==> src/rtl/prog_feeder.sv <==
// ============================================================================
// prog_feeder : 16-word program buffer that feeds a 10-bit processor Data_in
// Rev 1.0
// ============================================================================
`default_nettype none

module prog_feeder #(
    parameter int DEPTH = 16,
    parameter int AW    = 4,
    parameter int W     = 10
) (
    input  logic          CLK50M,
    input  logic          RSTb,
    input  logic [W-1:0]  SW,
    input  logic          LD,
    input  logic          RUN,
    input  logic          TAKEN,
    output logic [W-1:0]  DOUT,
    output logic          VALID,
    output logic [AW:0]   LEN,
    output logic [AW-1:0] RPTR,
    output logic          FULL,
    output logic          OVF,
    output logic          HALTED
);

    typedef enum logic [1:0] {
        ST_IDLE = 2'd0,
        ST_RUN  = 2'd1,
        ST_HALT = 2'd2
    } state_t;

    state_t        state_q, state_d;
    logic [AW:0]   len_q, len_d;
    logic [AW-1:0] rptr_q, rptr_d;
    logic          ovf_q, ovf_d;
    logic          ld_prev_q, run_prev_q;
    logic          ld_rise_q, run_rise_q;
    logic          mem_we;
    logic          is_last;
    logic [W-1:0]  mem_q [DEPTH];

    // Prev flops reset high so a key held through reset release yields no rise
    always_ff @(posedge CLK50M or negedge RSTb) begin
        if (!RSTb) begin
            ld_prev_q  <= 1'b1;
            run_prev_q <= 1'b1;
            ld_rise_q  <= 1'b0;
            run_rise_q <= 1'b0;
        end else begin
            ld_prev_q  <= LD;
            run_prev_q <= RUN;
            ld_rise_q  <= LD & ~ld_prev_q;
            run_rise_q <= RUN & ~run_prev_q;
        end
    end

    always_ff @(posedge CLK50M or negedge RSTb) begin
        if (!RSTb) begin
            state_q <= ST_IDLE;
            len_q   <= '0;
            rptr_q  <= '0;
            ovf_q   <= 1'b0;
        end else begin
            state_q <= state_d;
            len_q   <= len_d;
            rptr_q  <= rptr_d;
            ovf_q   <= ovf_d;
        end
    end

    assign is_last = (({1'b0, rptr_q} + (AW+1)'(1)) == len_q);

    always_comb begin
        state_d = state_q;
        len_d   = len_q;
        rptr_d  = rptr_q;
        ovf_d   = ovf_q;
        mem_we  = 1'b0;
        case (state_q)
            ST_IDLE: begin
                // A run press always suppresses a coincident load
                if (run_rise_q) begin
                    if (len_q != '0) begin
                        state_d = ST_RUN;
                        rptr_d  = '0;
                    end
                end else if (ld_rise_q) begin
                    if (FULL) begin
                        ovf_d = 1'b1;
                    end else begin
                        mem_we = 1'b1;
                        len_d  = len_q + (AW+1)'(1);
                    end
                end
            end
            ST_RUN: begin
                if (run_rise_q) begin
                    state_d = ST_IDLE;
                end else if (TAKEN) begin
                    if (is_last) begin
                        state_d = ST_HALT;
                    end else begin
                        rptr_d = rptr_q + AW'(1);
                    end
                end
            end
            ST_HALT: begin
                if (run_rise_q) begin
                    state_d = ST_RUN;
                    rptr_d  = '0;
                end else if (ld_rise_q) begin
                    state_d = ST_IDLE;
                    len_d   = '0;
                    ovf_d   = 1'b0;
                end
            end
            default: begin
                state_d = ST_IDLE;
            end
        endcase
    end

    always_ff @(posedge CLK50M) begin
        if (mem_we) begin
            mem_q[len_q[AW-1:0]] <= SW;
        end
    end

    assign DOUT   = (state_q == ST_RUN) ? mem_q[rptr_q] : '0;
    assign VALID  = (state_q == ST_RUN);
    assign HALTED = (state_q == ST_HALT);
    assign LEN    = len_q;
    assign RPTR   = rptr_q;
    assign FULL   = (len_q == (AW+1)'(DEPTH));
    assign OVF    = ovf_q;

endmodule

`default_nettype wire

==> config.mk <==
export PLATFORM = asap7
export DESIGN_NAME = prog_feeder
export DESIGN_NICKNAME = d
export VERILOG_FILES = /design/src/rtl/prog_feeder.sv
export SDC_FILE = /design/constraint.sdc
export NUM_CORES = 1
export LEC_CHECK = 0
export BUFFER_PORTS_ARGS = -buffer_cell BUFx3_ASAP7_75t_R
export CAP_MARGIN = 20
export CORE_UTILIZATION = 23
export CORNER = BC
export DETAILED_ROUTE_END_ITERATION = 8
export HOLD_SLACK_MARGIN = 6.0
export PLACE_DENSITY = 0.5
export SLEW_MARGIN = 20
export SYNTH_ARGS = -nofsm -noshare
export SYNTH_HDL_FRONTEND = slang
export SYNTH_SLANG_ARGS = --single-unit
export TNS_END_PERCENT = 50
==> constraint.sdc <==
# times in ps, capacitances in fF
create_clock -name CLK50M -period 620 [get_ports CLK50M]
set_clock_uncertainty 20 [all_clocks]
set_input_delay 124 -clock CLK50M [delete_from_list [all_inputs] [get_ports CLK50M]]
set_output_delay 124 -clock CLK50M [all_outputs]
set_load 10 [all_outputs]
# Word level (Yosys, flattened, before mapping)
# Memories as Yosys holds them, arrays and structs flattened.
# Index checks and enable logic that the tools add are counted.
dict set report op_classes {
  n_bitwise 4
  n_eq_ne 19
  n_mux 34
  reduce_logical 8
  n_addsub 3
}
# cell count
set ops {}
lappend ops {{2-to-1 mux 5 bit} 5}
lappend ops {{2-to-1 mux 4 bit} 6}
lappend ops {{inequality test 2 bit, second input constant} 10}
lappend ops {{2-to-1 mux 2 bit} 7}
lappend ops {{case mux 4 bit (3 select lines)} 1}
lappend ops {{AND reduction 6 bit} 2}
lappend ops {{2-to-1 mux 1 bit} 11}
lappend ops {{2-to-1 mux 10 bit} 1}
lappend ops {{case mux 5 bit (2 select lines)} 1}
lappend ops {{AND reduction 7 bit} 1}
lappend ops {{inequality test 3 x 1 -> 1 bit, second input constant} 2}
lappend ops {{case mux 2 bit (3 select lines)} 1}
lappend ops {{adder 4 x 1 -> 5 bit, second input constant} 1}
lappend ops {{adder 5 x 1 -> 5 bit, second input constant} 1}
lappend ops {{== test 5 bit} 1}
lappend ops {{== test 5 bit, second input constant} 1}
lappend ops {{AND reduction 5 bit} 1}
lappend ops {{nonzero test 5 bit} 1}
lappend ops {{adder 4 x 1 -> 4 bit, second input constant} 1}
lappend ops {{inequality test 2 x 1 -> 1 bit, second input constant} 2}
lappend ops {{inequality test 3 x 2 -> 1 bit, second input constant} 1}
lappend ops {{nonzero test 3 bit} 1}
lappend ops {{AND 1 bit} 2}
lappend ops {{== test 2 x 1 -> 1 bit, second input constant} 1}
lappend ops {{other kinds (5)} 6}
dict set report word_totals {
  elab_cells 77
  ramBits 160
  memories 1
  regBits 16
}
# memory words width rd rd_ports_with_merged_regs write_ports line
set mem_list {}
lappend mem_list {mem_q 16 10 1 0 1 41} ;# logic [W-1:0] mem_q [DEPTH];

# Depth between registers and ports, before layout
# Gate-level depths: netlist (run 1).
dict set report logic_depth {
  depth_word 7
  ltp_mapped 8
  depth_no_buf 6
}

# Worst setup path before layout (run 1)
# No wires, ideal clock.
dict set report synth_timing {
  kind {register to output}
  from {register rptr_q[2], in the netlist RPTR[2]}
  to {output DOUT[1]}
  path_slack_ps 284.5
  t_required_ps 476.0
  stages_incl_launch_ff 8
  t_arrival_ps 191.5
  n_path_buf 2
  path_cell_list {DFFASRHQNx1 -> BUFx3 -> INVx2 -> BUFx2 -> OA211x2 -> OR3x1 -> AND3x1 -> OA21x2}
}
dict set report synth_via {
  elab_chain_len 2
}
# item line
set synth_lines {}
lappend synth_lines {{start, declared} 35} ;# logic [AW-1:0] rptr_q, rptr_d;
lappend synth_lines {{start signal, assigned} 67} ;# rptr_q <= rptr_d;
lappend synth_lines {{memory read (16 x 10 bit)} n/a}
lappend synth_lines {{2-to-1 mux 10 bit} 130} ;# assign DOUT = (state_q == ST_RUN) ? mem_q[rptr_q] : '0;
lappend synth_lines {{end, declared} 18} ;# output logic [W-1:0] DOUT,
# No other way between the ends.

# Worst setup path in the final report (run 1)
dict set report layout_timing {
  from {register rptr_q[0], in the netlist RPTR[0]}
  to {output DOUT[0]}
}
# Same word-level chain as after synthesis.

==> flow_summary.yaml, run 1 <==
floorplanning:
  initial_utilization_pct: 23.4
  io_pins: 38
  core_sq_um: 533
  die_h_um: 25.3
  die-area_sq_um: 638
  chipWidth_um: 25.3
  std_cell_rows: 85
yosys:
  synth_seq_area_share_pct: 42.4
  ys_async_sr_fraction_pct: 9.09
  ys_seq_elements: 176
  synth_cells: 999
  ys_types: 34
  synth_area_sq_um: 124
  syn_avg_cell_area_sq_um: 0.125
  synthFlopType: "DFFHQNx1"
  yosysWarnings: 1
sta:
  holdWs_ps: 17.3
  period_share_pct: 87.0
  fin_crit_ps: 539
  slew_viol_final: 0
  max_freq_ghz: 1.85
  finalSetupViolCount: 0
  rsz0062_at_grt: "no"
  final.setup.tns_ps: 0
  slew_headroom_pct: 14.1
  tightest_slew_ps: 275
  hold_viol: 0
global_route:
  grt_overflow: 0
  grt_pass1_wl_um: 4340
  grt_max_degree: 96
  grt_pass1_vias: 7499
  track_usage_pct: 5.54
final_layout:
  drive_above_1_share_pct: 24.6
  fin_nets: 1009
  area_delta_synth_final_pct: 8.02
  fill_cells: 2315
  fin_util_pct: 25.2
  finalNonFillerCells: 1176
  diodes: 0
  design_area_sq_um: 134
worst_setup_path:
  timing.rr.start: "state_q[1]$_DFFE_PN0P_"
  ff2ff_setup_slack_ps: 308
  crit_type: "reg -> out"
  ff2ff_path_depth: 5
  critical_path_buf_inv_count: 2
  critPathArrivalTime_ps: 395
  critical_path.cell_chain: "BUFx6f, OA211x2, OR3x1, AND3x1, OA21x2, BUFx3"
  crit_slowest_cell: "DFFASRHQNx1"
  reg2reg_to: "mem_q[12][7]$_DFFE_PP_"
  required_ps: 476
  crit_path_start_kind: "flop"
  cp_top_family: "compound AO/OA/AOI/OAI gates"
  max_stage_delay_ps: 72
  critPathMaxFanout: 95
  critPathCaptureType: "output port"
placed_design:
  io_buffer_count: 37
  dp.cells: 1145
  placed_cell_area_sq_um: 127
  place_congestion: 0.535
  place.detailed.hpwl_um: 1790
power:
  combinationalPowerShare_pct: 42.6
  switching_share_pct: 34.8
  pwr-share-clk_pct: 23.7
  power.switching_uw: 717
  worst_ir_drop_vdd_uv: 4450
  power_density_mw_per_mm2: 15300
  p_int_mw: 1.34
  p_seq_share_pct: 33.7
  p_leak_nw: 87.7
clock_tree:
  clk_pin_slew_ps: 12
  post-cts-setup-buffer-count: 0
  cts_buffers: 17
  cts_hold_buf: 0
  clk_latency_ps: 60
  cts_root_buf: "BUFx8"
  htreeDepth: 4
  clkSinkCount: 176
  cts_tree: "built"
  cts_resized: 0
  clockBufferDepth: 2
route:
  wl_per_cell_um: 2.45
  drtPass1Iterations: 4
  drtIter0Drc: 152
  drc: 0
  vias: 8385
  drt_wl_total_um: 2890
  drt.antenna.violating_nets: 0
  via_per_inst: 7.13
min_path:
  worstHoldEndpoint: "ld_rise_q$_DFF_PN0_"
  hold_depth: 1
  hold_class: "reg -> reg"
  holdCritStartpoint: "ld_prev_q$_DFF_PN1_"
run:
  drv_cap: 0
status:
  status: "complete, no violations"
worst register-to-register path: stages, from the launching register on:
cell	delay (ps)
DFFASRHQNx1	56
AND4x2	43
AND3x1	57
NAND2x1	73
NAND2x1	35
OA21x2	18
registers in the layout (all words and copies together), names as in the netlist:
signal / flops
state_q: 2
ld_rise_q: 1
ld_prev_q: 1
run_rise_q: 1
OVF: 1
run_prev_q: 1
RPTR: 4
mem_q: 160
LEN: 5
area by class of cell:
class | instances | area [sq um] | share of cell area, %
well taps | 170 | 4.96 | 3.69
flip-flops and latches | 176 | 52.7 | 39.2
multi-input cells | 642 | 60.4 | 44.9
clock inverters | 8 | 1.21 | 0.900
inverters | 99 | 4.46 | 3.32
repair buffers | 42 | 3.73 | 2.78
clock buffers | 23 | 6.24 | 4.64
tie cells | 16 | 0.700 | 0.520
layer usage:
layer | global-route usage [%] | vias to the layer above | wire length [um]
M1 | - | 3294 | -
M2 | 12.6 | 4708 | 1220
M3 | 11.6 | 329 | 1450
M4 | 0.989 | 54 | 134
M5 | 1.66 | 0 | 75
M6 | 0 | 0 | 0
M7 | 0 | - | 0
cell families (layout without fill, tap and decap cells):
family | Yosys count | count (layout) | share of synthesized area [%]
other | 1 | 16 | 0.0351
AOI/OAI and AO/OA | 302 | 302 | 24.1
and+or+nand+nor | 336 | 336 | 23.9
buffers and inverters | 180 | 172 | 9.05
DFF | 176 | 176 | 42.4
xor gates and xnor gates | 4 | 4 | 0.515
cell usage in the layout (no fill, tap or decap), drive strengths merged:
master,Yosys,routed
AND4,5,5
OA21,53,53
AND3,36,36
DFFHQN,160,160
OR5,2,2
XNOR2,2,2
OR4,2,2
NOR3,1,1
OAI21,6,6
OA211,81,81
DFFASRHQN,16,16
OR3,46,46
NAND2,100,100
OA31,1,1
AND2,20,20
TIEHI,1,16
AO22,1,1
XOR2,2,2
AO32,3,3
NOR2,121,121
INV,99,105
BUF,81,65
AO21,157,157
CKINVDC,0,2
OR2,3,3
how the worst max path moves through the flow:
stage / end / startpoint / cells after the start / slack (ps)
after floorplan: DOUT[1] / RPTR[2]$_DFFE_PN0P_ / 7 / 285
after global routing: DOUT[0] / RPTR[0]$_DFFE_PN0P_ / 6 / 89
after detailed placement: DOUT[4] / RPTR[2]$_DFFE_PN0P_ / 7 / 196
after CTS: DOUT[4] / RPTR[2]$_DFFE_PN0P_ / 7 / 131
final: DOUT[0] / RPTR[0]$_DFFE_PN0P_ / 6 / 81
after global placement: DOUT[0] / RPTR[2]$_DFFE_PN0P_ / 7 / 196
synth_stat cells, types with 3 or more instances:
cell type / number / area, sq um
NAND2x1: 100 / 8.75
NOR2x1: 121 / 10.6
AND4x1: 4 / 0.408
OA21x2: 53 / 5.41
AO21x1: 156 / 13.6
BUFx3: 12 / 1.05
BUFx2: 57 / 4.16
INVx1: 92 / 4.02
BUFx4f: 5 / 0.583
AND2x2: 20 / 1.75
OR3x1: 46 / 4.02
INVx2: 5 / 0.292
OR2x2: 3 / 0.262
DFFHQNx1: 160 / 46.7
OAI21x1: 6 / 0.700
BUFx6f: 7 / 1.02
AND3x1: 35 / 3.06
OA211x2: 81 / 9.45
DFFASRHQNx1: 16 / 6.07
per-stage QoR:
step / total power, mW / setup slack [ps]
6_report: 2.06 / 80.8
5_1_grt: 2.12 / 88.8
4_1_cts: 2.06 / 131
3_5_place_dp: 1.57 / 196
3_3_place_gp: 1.57 / 196
2_1_floorplan: 1.47 / 285
power groups by stage:
stage / clock (mW) / combinational [mW] / sequential (mW)
global placement: 0 / 0.868 / 0.707
finish: 0.489 / 0.879 / 0.694
floorplan: 0 / 0.783 / 0.688
CTS: 0.498 / 0.870 / 0.694
global route: 0.508 / 0.916 / 0.700
detailed placement: 0 / 0.867 / 0.707
No activity file was read; power rests on OpenSTA's default activity.
==> run 2: changes to the inputs <==
- clock period: 620 -> 560 ps (I/O delays scaled with it)
==> run 2 against run 1 <==
Setup slack worse by 37 ps. Hold slack better by 0.99 ps. Core utilization is 0.30 points higher. Sequential share of layout area is 0.47 points lower. Non-clock buffer count stayed put. Global-route usage is 0.071 points higher. First-iteration DRC count is 11% lower. Sequential power is 10% higher. Largest power group unchanged. Critical path depth stayed put.
==> flow_summary.yaml, run 2 (synthesis gave the netlist of run 1 again) <==
status:
  status: "complete, no violations"
final_layout:
  final_cell_mix: "DFFHQNx1, AO21x1, NOR2x1"
  mostFrequentLayoutCell: "DFFHQNx1"
  seq_area_sq_um: 52.7
  fin_util_pct: 25.5
  fill_cells: 2306
  multi_input_area_sq_um: 60.4
  diodes: 0
  area_delta_synth_final_pct: 9.32
  fin_nets: 1009
  largest_reg_flops: 160
  drive_above_1_share_pct: 24.6
sta:
  final.setup.tns_ps: 0
  slew_headroom_pct: 38.4
  fin_crit_ps: 516
  slew_viol_final: 0
  period_share_pct: 92.2
  max_freq_ghz: 1.94
  tightest_slew_ps: 197
  rsz0062_at_grt: "no"
  finalSetupViolCount: 0
  hold_viol: 0
worst_setup_path:
  worstSetupStartpoint: "RPTR[2]$_DFFE_PN0P_"
  cp.depth: 6
  critPathArrivalTime_ps: 384
  crit_slowest_cell: "DFFASRHQNx1"
  cp_top_family: "flip-flops"
  critPathCaptureType: "output port"
  crit_type: "reg -> out"
  required_ps: 428
  critical_path.cell_chain: "INVx2, OA211x2, OR3x1, AND3x1, OA21x2, BUFx3"
  crit_path_start_kind: "flop"
  ff2ff_path_depth: 5
  timing.rr.start: "run_rise_q$_DFF_PN0_"
  ff2ff_setup_slack_ps: 253
  max_stage_delay_ps: 99
  cp-endpoint: "DOUT[0]"
  critPathMaxFanout: 42
  reg2reg_to: "mem_q[12][1]$_DFFE_PP_"
  critical_path_buf_inv_count: 2
route:
  drt_wl_total_um: 2930
  wl_per_cell_um: 2.49
  via_per_inst: 7.19
  vias: 8468
  drt.antenna.violating_nets: 0
  drc: 0
  drtPass1Iterations: 4
  drtIter0Drc: 136
power:
  power_density_mw_per_mm2: 17000
  p_leak_nw: 88.8
  worst_ir_drop_vdd_uv: 3670
floorplanning:
  io_pins: 38
  std_cell_rows: 85
  die_h_um: 25.3
  initial_utilization_pct: 23.4
  core_sq_um: 533
  die-area_sq_um: 638
  chipWidth_um: 25.3
clock_tree:
  post-cts-setup-buffer-count: 0
  htreeDepth: 4
  clockBufferDepth: 2
  cts_buffers: 17
  clk_pin_slew_ps: 13
  cts_tree: "built"
  cts_hold_buf: 0
  clkSinkCount: 176
  cts_resized: 0
  cts_root_buf: "BUFx8"
  clk_latency_ps: 60
global_route:
  m4_usage_pct: 1.09
  grt_pass1_vias: 7423
  use_m2_pct: 13.1
  track_usage_pct: 5.61
  m3_usage_pct: 11.1
  grt_overflow: 0
  grt-busiest-layer: "M2"
  grt_max_degree: 101
  grt_pass1_wl_um: 4380
placed_design:
  place.detailed.hpwl_um: 1830
  place_congestion: 0.535
  io_buffer_count: 37
min_path:
  hold_class: "reg -> reg"
run:
  drv_cap: 0
## run 2: cell type report
type | count | area share (%)
clock buffers | 21 | 4.65
flip-flops and latches | 176 | 38.7
tie cells | 16 | 0.514
multi-input cells | 642 | 44.4
clock inverters | 11 | 1.84
repair buffers | 42 | 2.91
inverters | 99 | 3.28
well taps | 170 | 3.64
## run 2: metal layers
| metal | routed length, um | part of all wire, % | up-vias |
|---|---|---|---|
| M7 | 0 | 0 | - |
| M6 | 0 | 0 | 0 |
| M5 | 114 | 3.9 | 0 |
| M4 | 122 | 4.2 | 60 |
| M3 | 1410 | 48 | 290 |
| M2 | 1290 | 44 | 4823 |
| M1 | - | - | 3295 |
## run 2: stage by stage
stage / instance area (sq um) / setup WS, ps / hold slack (ps) / std cells / total power, mW
2_1_floorplan: 125 / 237 / 18.1 / 1014 / 1.63
3_3_place_gp: 127 / 117 / 18.7 / 1144 / 1.76
3_5_place_dp: 127 / 112 / 18.5 / 1144 / 1.75
4_1_cts: 136 / 50.4 / 18.5 / 1176 / 2.32
5_1_grt: 136 / 28.1 / 19.1 / 1177 / 2.39
6_report: 136 / 43.9 / 18.3 / 1177 / 2.32
## run 2: worst min path at each step
stage	startpoint	to	slack [ps]	depth (start not counted)
after global routing	ld_prev_q$_DFF_PN1_	ld_rise_q$_DFF_PN0_	19	1
after floorplan	ld_prev_q$_DFF_PN1_	ld_rise_q$_DFF_PN0_	18	1
after CTS	ld_prev_q$_DFF_PN1_	ld_rise_q$_DFF_PN0_	19	1
final	ld_prev_q$_DFF_PN1_	ld_rise_q$_DFF_PN0_	18	1
after global placement	ld_prev_q$_DFF_PN1_	ld_rise_q$_DFF_PN0_	19	1
after detailed placement	ld_prev_q$_DFF_PN1_	ld_rise_q$_DFF_PN0_	19	1
## run 2: where the power goes
group          total (mW)  internal (mW)  switching (mW)  leakage (nW)
registers           0.764          0.675          0.0890          27.7
clock network       0.578          0.344           0.234          7.43
logic               0.973          0.481           0.492          53.7
total                2.32           1.50           0.816          88.8
